==> src/rtl/aes_pkg.sv <==
`default_nettype none
// ============================================================================
// Module      : aes_pkg
// Description : Shared AES constants and the ShiftRows row-offset helper.
// Revision    : 1.0 - initial release
// ============================================================================
package aes_pkg;

    localparam int TEXT_WIDTH     = 128;
    localparam int COL_WIDTH      = 32;
    localparam int NB_LEGAL_COUNT = 3;
    localparam int NB_LEGAL [NB_LEGAL_COUNT] = '{4, 6, 8};

    function automatic bit nb_is_legal(input int nb);
        bit w_ok;
        w_ok = 1'b0;
        for (int i = 0; i < NB_LEGAL_COUNT; i++) begin
            if (NB_LEGAL[i] == nb) begin
                w_ok = 1'b1;
            end
        end
        return w_ok;
    endfunction

    // Rijndael row offsets: rows 2 and 3 move one further for 256-bit blocks.
    function automatic int shift_offset(input int nb, input int r);
        if (nb == 8 && r >= 2) begin
            return r + 1;
        end
        return r;
    endfunction

endpackage
`default_nettype wire

==> src/rtl/aes_pipe_stage.sv <==
`default_nettype none
// ============================================================================
// Module      : aes_pipe_stage
// Description : One valid/data register slice with elastic advance logic.
// Revision    : 1.0 - initial release
// ============================================================================
module aes_pipe_stage #(
    parameter int W = 128
) (
    input  logic         clk,
    input  logic         rst_n,
    input  logic         i_valid,
    input  logic [W-1:0] i_data,
    input  logic         i_next_ready,
    output logic         o_ready,
    output logic         o_valid,
    output logic [W-1:0] o_data
);

    logic         r_valid;
    logic [W-1:0] r_data;
    logic         w_advance;

    // An empty slot always accepts, which is what lets bubbles collapse.
    assign w_advance = !r_valid || i_next_ready;

    always_ff @(posedge clk or negedge rst_n) begin
        if (!rst_n) begin
            r_valid <= 1'b0;
            r_data  <= '0;
        end else if (w_advance) begin
            r_valid <= i_valid;
            if (i_valid) begin
                r_data <= i_data;
            end
        end
    end

    assign o_ready = w_advance;
    assign o_valid = r_valid;
    assign o_data  = r_data;

endmodule
`default_nettype wire

==> src/rtl/aes_shiftrows_pipe.sv <==
`default_nettype none
// ============================================================================
// Module      : aes_shiftrows_pipe
// Description : Pipelined (Inv)ShiftRows with valid/ready flow control.
//               Inverse mode is built only when AES_SHIFTROWS_INV_EN is defined.
// Revision    : 1.0 - initial release
// ============================================================================
module aes_shiftrows_pipe
    import aes_pkg::*;
#(
    parameter int NB     = 4,
    parameter int STAGES = 1
) (
    input  logic                          clk,
    input  logic                          rst_n,
    input  logic                          in_valid_i,
    output logic                          in_ready_o,
    input  logic                          inv_i,
    input  logic [COL_WIDTH*NB-1:0]       state_i,
    output logic                          out_valid_o,
    input  logic                          out_ready_i,
    output logic [COL_WIDTH*NB-1:0]       state_o,
    output logic [$clog2(STAGES+1)-1:0]   occupancy_o
);

    localparam int W     = COL_WIDTH * NB;
    localparam int OCC_W = $clog2(STAGES + 1);

    logic [W-1:0] w_fwd;
    logic [W-1:0] w_perm;

    // Byte r+4c sits at the top of the vector, so byte k is bits [W-1-8k -: 8].
    for (genvar r = 0; r < 4; r++) begin : g_row
        for (genvar c = 0; c < NB; c++) begin : g_col
            localparam int S   = shift_offset(NB, r);
            localparam int SRC = (c + S) % NB;
            assign w_fwd[W-1-8*(r+4*c) -: 8] = state_i[W-1-8*(r+4*SRC) -: 8];
        end
    end

`ifdef AES_SHIFTROWS_INV_EN
    logic [W-1:0] w_inv;

    for (genvar r = 0; r < 4; r++) begin : g_irow
        for (genvar c = 0; c < NB; c++) begin : g_icol
            localparam int S   = shift_offset(NB, r);
            localparam int SRC = (c - S + NB) % NB;
            assign w_inv[W-1-8*(r+4*c) -: 8] = state_i[W-1-8*(r+4*SRC) -: 8];
        end
    end

    assign w_perm = inv_i ? w_inv : w_fwd;
`else
    logic w_unused_inv;
    assign w_unused_inv = inv_i;
    assign w_perm       = w_fwd;
`endif

    logic         w_vld  [STAGES+1];
    logic [W-1:0] w_data [STAGES+1];

    assign w_vld[0]  = in_valid_i;
    assign w_data[0] = w_perm;

    for (genvar k = 0; k < STAGES; k++) begin : g_stage
        logic w_stage_ready;
        logic w_next_ready;

        if (k == STAGES - 1) begin : g_last
            assign w_next_ready = out_ready_i;
        end else begin : g_mid
            assign w_next_ready = g_stage[k+1].w_stage_ready;
        end

        aes_pipe_stage #(
            .W (W)
        ) u_stage (
            .clk          (clk),
            .rst_n        (rst_n),
            .i_valid      (w_vld[k]),
            .i_data       (w_data[k]),
            .i_next_ready (w_next_ready),
            .o_ready      (w_stage_ready),
            .o_valid      (w_vld[k+1]),
            .o_data       (w_data[k+1])
        );
    end

    assign in_ready_o  = g_stage[0].w_stage_ready;
    assign out_valid_o = w_vld[STAGES];
    assign state_o     = w_data[STAGES];

    logic             w_accept;
    logic             w_drain;
    logic [OCC_W-1:0] r_occupancy;

    assign w_accept = in_valid_i && in_ready_o;
    assign w_drain  = out_valid_o && out_ready_i;

    always_ff @(posedge clk or negedge rst_n) begin
        if (!rst_n) begin
            r_occupancy <= '0;
        end else begin
            case ({w_accept, w_drain})
                2'b10:   r_occupancy <= r_occupancy + OCC_W'(1);
                2'b01:   r_occupancy <= r_occupancy - OCC_W'(1);
                default: r_occupancy <= r_occupancy;
            endcase
        end
    end

    assign occupancy_o = r_occupancy;

endmodule
`default_nettype wire

==> config.mk <==
export PLATFORM = asap7
export DESIGN_NAME = aes_shiftrows_pipe
export DESIGN_NICKNAME = d
export VERILOG_FILES = /design/src/rtl/aes_pkg.sv /design/src/rtl/aes_pipe_stage.sv /design/src/rtl/aes_shiftrows_pipe.sv
export SDC_FILE = /design/constraint.sdc
export NUM_CORES = 1
export LEC_CHECK = 0
export ABC_AREA = 1
export BUFFER_PORTS_ARGS = -buffer_cell BUFx2_ASAP7_75t_R
export CORE_AREA = 2 2 13.8 17
export CORNER = BC
export DETAILED_ROUTE_END_ITERATION = 8
export DIE_AREA = 0 0 15.8 19
export PLACE_DENSITY = 0.92
export SYNTH_ARGS = -nofsm -noshare
export SYNTH_HDL_FRONTEND = slang
export SYNTH_SLANG_ARGS = --single-unit
==> constraint.sdc <==
# times in ps, capacitances in fF
create_clock -name clk -period 190 [get_ports clk]
set_input_delay 38 -clock clk [delete_from_list [all_inputs] [get_ports clk]]
set_output_delay 38 -clock clk [all_outputs]
set_load 0.5 [all_outputs]
=== Yosys cells after proc, flatten, opt, wreduce, memory -nomap -nowiden ===
Cells that the tools add are included.

* Logic and storage cells: 14
* Input port bits: 133
* Register bits: 130

* Eq/ne operators: 2
* Mux-type cells: 1
* Reductions and logical operators: 6
* $add $sub $neg: 2

{| class="wikitable"
|+ Operator list
! cell !! number
|-
| equality test 2 x 1 -> 1 bit, second input constant || 1
|-
| equality test 2 bit, second input constant || 1
|-
| logical AND 1 bit || 2
|-
| one-hot mux 1 bit (2 select lines) || 1
|-
| AND reduction 2 bit || 1
|-
| nonzero test 2 bit || 1
|-
| adder 1 bit, second input constant || 1
|-
| zero test 1 bit || 1
|-
| logical OR 1 bit || 1
|-
| subtractor 1 bit, second input constant || 1
|}

=== Depth between registers and ports, before layout ===
Gate-level depths: netlist (run 1).

* Depth after elaboration: 5
* Depth in mapped cells: 6
* Mapped depth without buffers: 5

=== By module ===
A second synthesis (run 1) with hierarchy kept.

* Cells, all modules: 684
* Area, all modules: 106.157 um^2

{| class="wikitable"
|+ Modules (own cells, without submodules)
! module !! instances !! seq. area each (um^2) !! cells each !! area an instance (um^2)
|-
| aes_pipe_stage || 1 || 48.901 || 677 || 105.107
|-
| aes_shiftrows_pipe || 1 || 0.379 || 7 || 1.050
|}

=== Least setup slack after synthesis (run 1) ===
No wires, ideal clock.

* Path type: flip-flop to flip-flop
* From: reg g_stage[0].u_stage.r_valid
* To: reg g_stage[0].u_stage.r_data[0]
* Stages on the path, launching flop included: 7
* Path slack: 41.4 ps
* Setup time: 15.3 ps
* Arrival: 133.4 ps
* Cell sequence: DFFASRHQNx1 OA21x2 BUFx6f BUFx12f BUFx12f NAND2x1 OAI21x1

* Word-level cells in the longest chain between the ends: 3

{| class="wikitable"
|+ Ends and longest elaborated chain
! item !! line !! text
|-
| from (decl) || aes_pipe_stage.sv:20 || <nowiki>logic r_valid;</nowiki>
|-
| from (signal assigned) || aes_pipe_stage.sv:32 || <nowiki>r_valid <= i_valid;</nowiki>
|-
| zero test 1 bit || aes_pipe_stage.sv:25 || <nowiki>assign w_advance = !r_valid || i_next_ready;</nowiki>
|-
| logical OR 1 bit || aes_pipe_stage.sv:25 ||
|-
| AND reduction 2 bit (no line) || - ||
|-
| to (signal assigned) || aes_pipe_stage.sv:34 || <nowiki>r_data <= i_data;</nowiki>
|-
| to (decl) || aes_pipe_stage.sv:21 || <nowiki>logic [W-1:0] r_data;</nowiki>
|}

Every way passes these cells.
A chain may end at the register's enable or synchronous reset.

=== Worst setup path after layout (run 1) ===
* From: reg g_stage[0].u_stage.r_valid
* To: reg g_stage[0].u_stage.r_data[11]

The elaborated chain is that of the path after synthesis.

==> results of run 1 <==
cell families (layout without fill, tap and decap cells):
logic type             count (synthesis)  count (layout)
other                                  1             130
buffers and inverters                162             608
AND/OR/NAND/NOR                      133             133
flip-flops                           130             130
AO/OA/AOI/OAI                        132             132
worst min-delay path, delay by kind of cell:
family	cells	cell delay, ps
AO/OA/AOI/OAI	1	6
buffers and inverters	2	23
AND/OR/NAND/NOR	1	8
cell usage in the layout (no fill, tap or decap):
master | netlist | layout
BUFx2 | 0 | 423
INVx1 | 133 | 132
NAND2x1 | 132 | 131
OAI21x1 | 130 | 130
DFFASRHQNx1 | 130 | 130
TIEHIx1 | 1 | 130
BUFx10 | 0 | 16
BUFx3 | 13 | 15
BUFx6f | 5 | 9
BUFx12 | 0 | 5
INVx3 | 0 | 2
INVx5 | 0 | 2
INVx2 | 0 | 1
NAND2x2 | 0 | 1
OA21x2 | 1 | 1
AOI21x1 | 1 | 1
NAND3x1 | 1 | 1
BUFx4 | 0 | 1
BUFx8 | 0 | 1
INVx4 | 0 | 1
cell type report:
type	count	area [um^2]
Timing Repair Buffer	443	33.2
Fill cell	659	41.1
Tie cell	130	5.69
Clock buffer	27	5.00
Tap cell	108	3.15
Sequential cell	130	49.3
Clock inverter	5	0.437
Inverter	133	5.83
Multi-Input combinational cell	265	27.1
per-stage QoR:
stage	setup TNS (ps)	std cells	power, mW
global placement	0	1050	1.72
floorplan	0	687	1.45
global route	-0.252	1241	3.05
detailed placement	0	1050	1.73
finish	0	1241	2.96
CTS	0	1216	2.94
worst max-delay path by stage:
stage	start	end	slack [ps]	cells past startpoint
global route	g_stage[0].u_stage.o_valid	g_stage[0].u_stage.o_data[11]	-0.3	5
floorplan	g_stage[0].u_stage.o_valid	g_stage[0].u_stage.o_data[0]	41	6
detailed placement	g_stage[0].u_stage.o_valid	g_stage[0].u_stage.o_data[5]	25	4
global placement	g_stage[0].u_stage.o_valid	g_stage[0].u_stage.o_data[12]	27	4
finish	g_stage[0].u_stage.o_valid	g_stage[0].u_stage.o_data[11]	3	5
CTS	g_stage[0].u_stage.o_valid	in_ready_o	3	3
sequential cells by signal, indices dropped and copies added, names as in the netlist:
signal,flops
g_stage.u_stage.o_data,128
g_stage.u_stage.o_valid,1
occupancy_o,1
layer usage:
metal,vias up,track usage [%],routed length [um]
M6,0,0,0
M4,193,4.59,303
M7,-,0,0
M3,610,21.2,1320
M1,2649,-,-
M2,3735,16.2,656
M5,0,5.53,220
synth_stat cells (all sizes together):
cell | count | area share (%)
AOI21 | 1 | 0.13
BUF | 29 | 5.5
DFFASRHQN | 130 | 57
INV | 133 | 6.7
NAND2 | 132 | 13
NAND3 | 1 | 0.18
OA21 | 1 | 0.12
OAI21 | 130 | 17
TIEHI | 1 | 0.050
report_power, final:
part	internal, mW	leakage, nW	switching [mW]
clock	0.737	5.00	0.422
combinational	0.335	38.4	0.338
sequential	1.01	15.0	0.121
timing repair:
action                                 in CTS  in global routing
endpoints found under the hold margin     161                 25
pin swaps                                   0                  1
hold buffers                              133                 25
setup buffers                               1                  0
resized for setup                           1                  1
setup endpoints to repair                   2                  1
cloned                                      0                  0
==> impl_metrics.ini, run 1 <==
[floorplanning]
ios = 264
dieArea_um2 = 300
dieWidth_um = 15.8
core-area_um2 = 171
die_h_um = 19
start_util_pct = 50.9
rows = 54

[synth]
ys_seq_area_share_pct = 56.7
yosysWarnings = 1
synth.avg_cell_area_um2 = 0.156
synthCells = 558
ys_ff_latch = 130
synth.distinct_cells = 11
synth_fa_ha_area_share_pct = 0
netlist_area_um2 = 87.0
synth_comb_area_leader = compound AO/OA/AOI/OAI gates
synth_compound_area_share_pct = 17.7
synthSimpleGateAreaFrac_pct = 13.5
synthXorXnorAreaFrac_pct = 0

[clocking]
cts_buffer_depth = 2
clk_latency_ps = 61
cts_sinks = 130
clock-root-buffer = BUFx4
cts.reportedPaths.clkPinSlew_ps = 12
cts_tree = built
htree_levels = 4
cts_made_buffers = 17

[hold_path]
hold_end = g_stage[0].u_stage.o_data[113]
min_from = state_i[81]
hp-class = input pin to flop
hold_depth = 4

[critical_path]
cp_common_cell = BUFx3
r2r-start = g_stage[0].u_stage.o_valid
r2r_end = g_stage[0].u_stage.o_data[11]
slowest_delay_ps = 47
path_delay_family = buffers and inverters
path_cells = BUFx3, OA21x2, BUFx3, NAND2x1, OAI21x1
r2r_cells = 5
worstPathRequired_ps = 243
crit_path_top_delay_cell = DFFASRHQNx1
critPathBufInv = 2
cp_max_fo = 32
rrSetupSlack_ps = 3
crit_type = flop to flop
setup.worst_path.start_class = flop
end_kind = flop
crit_arrival_ps = 240

[route]
drt_iter0_drc = 178
dr.pass1.iters = 4
ant_nets = 0
via_count = 7187
wl_per_cell_um = 2.02
post-route-drc-count = 0
via_per_inst = 5.79
drt_wl_total_mm = 2.50

[grt]
grtUsageTotal_pct = 9.72
grt_max_degree = 35
grt_pass1_wl_mm = 3.69
grt_pass1_vias = 6799
grt.overflow.total = 0

[final_layout]
utilization_pct = 75.9
num_antenna_cells = 0
final_area_um2 = 130
area_delta_synth_final_pct = 49.1
drive_gt1_share_pct = 42.2
nets = 1253

[timing]
min_period_over_period_pct = 98.6
slew_viol_final = 0
period_minus_slack_ps = 187
finalSetupViolCount = 0
hold_viol_final = 0
setup_ws_ps = 2.74
clock_skew_ps = 4.42
whs_ps = 2.59
clock.fmax_mhz = 5340
tightest_slew_ps = 96.4
maxSlewHeadroom_pct = 69.9

[pwr]
peakVddDrop_mv = 7.86
power_density_nw_per_um2 = 22800
leakagePower_nw = 58.5

[place]
post-place-ws_ps = 25.1
dpl-instance-area_um2 = 113
gp_congestion = 0.571
port-buffer-count = 262
hpwlAfterDp_mm = 1.76

[status]
status = complete, no violations

[job]
drv_cap = 0
No activity file was read; power rests on OpenSTA's default activity.
==> run 2, diff against run 1 <==
--- a/config.mk
+++ b/config.mk
@@ -7,11 +7,11 @@
 export LEC_CHECK = 0
 export ABC_AREA = 1
 export BUFFER_PORTS_ARGS = -buffer_cell BUFx2_ASAP7_75t_R
-export CORE_AREA = 2 2 13.8 17
+export CORE_AREA = 2 2 18.8 23.2
 export CORNER = BC
 export DETAILED_ROUTE_END_ITERATION = 8
-export DIE_AREA = 0 0 15.8 19
-export PLACE_DENSITY = 0.92
+export DIE_AREA = 0 0 20.8 25.2
+export PLACE_DENSITY = 0.58
 export SYNTH_ARGS = -nofsm -noshare
 export SYNTH_HDL_FRONTEND = slang
 export SYNTH_SLANG_ARGS = --single-unit
==> impl_metrics.ini, run 2 (synthesized netlist as in run 1, its figures left out) <==
[route]
ant_nets = 0
drt_wl_total_mm = 2.41
post-route-drc-count = 0
wl_per_cell_um = 1.73
dr.pass1.iters = 3
via_count = 7306
via_per_inst = 5.24
drt_iter0_drc = 125

[grt]
grt.overflow.total = 0
m2_usage_pct = 10.3
grtUsagem4_pct = 3.17
grtUsageTotal_pct = 5.65
grt_max_degree = 31
grt.busiest_layer = M3
grt_pass1_wl_mm = 3.74
grt_pass1_vias = 7053
m3_usage_pct = 11.1

[final_layout]
nets = 1359
nFillCells = 1696
final_cell_mix = 523 x BUFx2, 132 x INVx1, 132 x NAND2x1
final_area_um2 = 139
num_antenna_cells = 0
drive_gt1_share_pct = 47.1
largest_register_ffs = 128
mostFrequentLayoutCell = BUFx2
area_delta_synth_final_pct = 59.3

[place]
gp_congestion = 0.544
post-place-ws_ps = 19.6
port-buffer-count = 262
hpwlAfterDp_mm = 1.82
dpl-instance-area_um2 = 114

[timing]
min_period_over_period_pct = 96.8
tightest_slew_ps = 65.6
rsz0062_at_grt = yes
slew_viol_final = 0
period_minus_slack_ps = 184
finalSetupViolCount = 0
clock_skew_ps = 3.41
maxSlewHeadroom_pct = 79.5
setup_ws_ps = 6.15
clock.fmax_mhz = 5440
hold_viol_final = 0

[critical_path]
r2r_cells = 6
slowest_delay_ps = 46
setup.worst_path.start_class = flop
crit_arrival_ps = 146
end_kind = output port
worstPathRequired_ps = 152
cp_max_fo = 3
crit_path_top_delay_cell = DFFASRHQNx1
crit_type = flop to output port
path_cells = INVx2, NAND2x1, BUFx3

[clocking]
clock-root-buffer = BUFx4
cts_buffer_depth = 2
cts_tree = built
clk_latency_ps = 62
cts_made_buffers = 17
cts_sinks = 130
htree_levels = 4
cts.reportedPaths.clkPinSlew_ps = 12

[pwr]
peakVddDrop_mv = 5.68
power_mw = 2.96
leakagePower_nw = 62.8
power_density_nw_per_um2 = 21400

[floorplanning]
dieArea_um2 = 524
start_util_pct = 25.0
core-area_um2 = 348
die_h_um = 25.2
dieWidth_um = 20.8
rows = 77
ios = 264

[hold_path]
hp-class = input pin to async pin

[status]
status = complete, no violations

[job]
drv_cap = 0
run 2: cell types whose count changed in the layout (fill, tap and decap cells not counted):
| cell | before | now |
|---|---|---|
| BUFx12 | 5 | 2 |
| BUFx2 | 423 | 523 |
| BUFx3 | 15 | 21 |
| BUFx6f | 9 | 8 |
| BUFx8 | 1 | 4 |
| INVx3 | 2 | 3 |
| NAND2x1 | 131 | 132 |
| NAND2x2 | 1 | 0 |
run 2: repair_timing:
item,4_1_cts,5_1_grt
resized for setup,1,1
endpoints found under the setup margin,2,1
endpoints found under the hold margin,148,17
pin swaps,1,1
setup buffers,1,1
hold buffers,228,32
run 2: per-stage QoR:
stage,hold WS (ps),utilization (%),setup TNS (ps),cells
2_1_floorplan,21.1,-,0,687
3_3_place_gp,37.8,32.8,0,1099
3_5_place_dp,38.0,32.8,0,1099
4_1_cts,-13.9,39.1,0,1360
5_1_grt,3.42,39.8,-3.97,1393
6_report,7.18,39.8,0,1393
run 2: final cells by class:
| cell class | count | area [um^2] | area share (%) |
|---|---|---|---|
| clock buffers | 26 | 4.75 | 3.43 |
| clock inverters | 6 | 0.510 | 0.368 |
| inverters | 133 | 5.83 | 4.21 |
| multi-input cells | 265 | 27.1 | 19.6 |
| flip-flops and latches | 130 | 49.3 | 35.6 |
| well taps | 154 | 4.49 | 3.24 |
| tie cells | 130 | 5.69 | 4.10 |
| repair buffers | 549 | 40.9 | 29.5 |
run 2: path summary, 6_finish.rpt:
| check | from | endpoint | slack [ps] |
|---|---|---|---|
| max reg2reg | g_stage[0].u_stage.o_valid | g_stage[0].u_stage.o_data[22] | 8 |
| min in group clk | in_valid_i | g_stage[0].u_stage.o_valid | 7 |
| min reg2reg | g_stage[0].u_stage.o_data[118] | g_stage[0].u_stage.o_data[118] | 38 |
| max in group asynchronous | rst_n | g_stage[0].u_stage.o_data[94] | 151 |
| max | g_stage[0].u_stage.o_valid | in_ready_o | 6 |
| min | rst_n | g_stage[0].u_stage.o_data[81] | 7 |
run 2: power by group:
| part | switching, mW | internal [mW] | total [mW] |
|---|---|---|---|
| Clock | 0.436 | 0.699 | 1.14 |
| Sequential | 0.115 | 1.01 | 1.12 |
| Combinational | 0.333 | 0.371 | 0.704 |
| Total | 0.884 | 2.08 | 2.96 |
run 2: critical path, delay by kind of cell, from the launching register on:
family                 cells  cell delay, ps
DFF                        1              46
buffers and inverters      2              25
and+or+nand+nor            1              13
run 2: layer usage:
layer / share of wire [%] / wire length (um) / up-vias
M7: 0 / 0 / -
M4: 12 / 280 / 167
M5: 8.0 / 192 / 0
M2: 33 / 789 / 3841
M6: 0 / 0 / 0
M1: - / - / 2861
M3: 48 / 1140 / 437
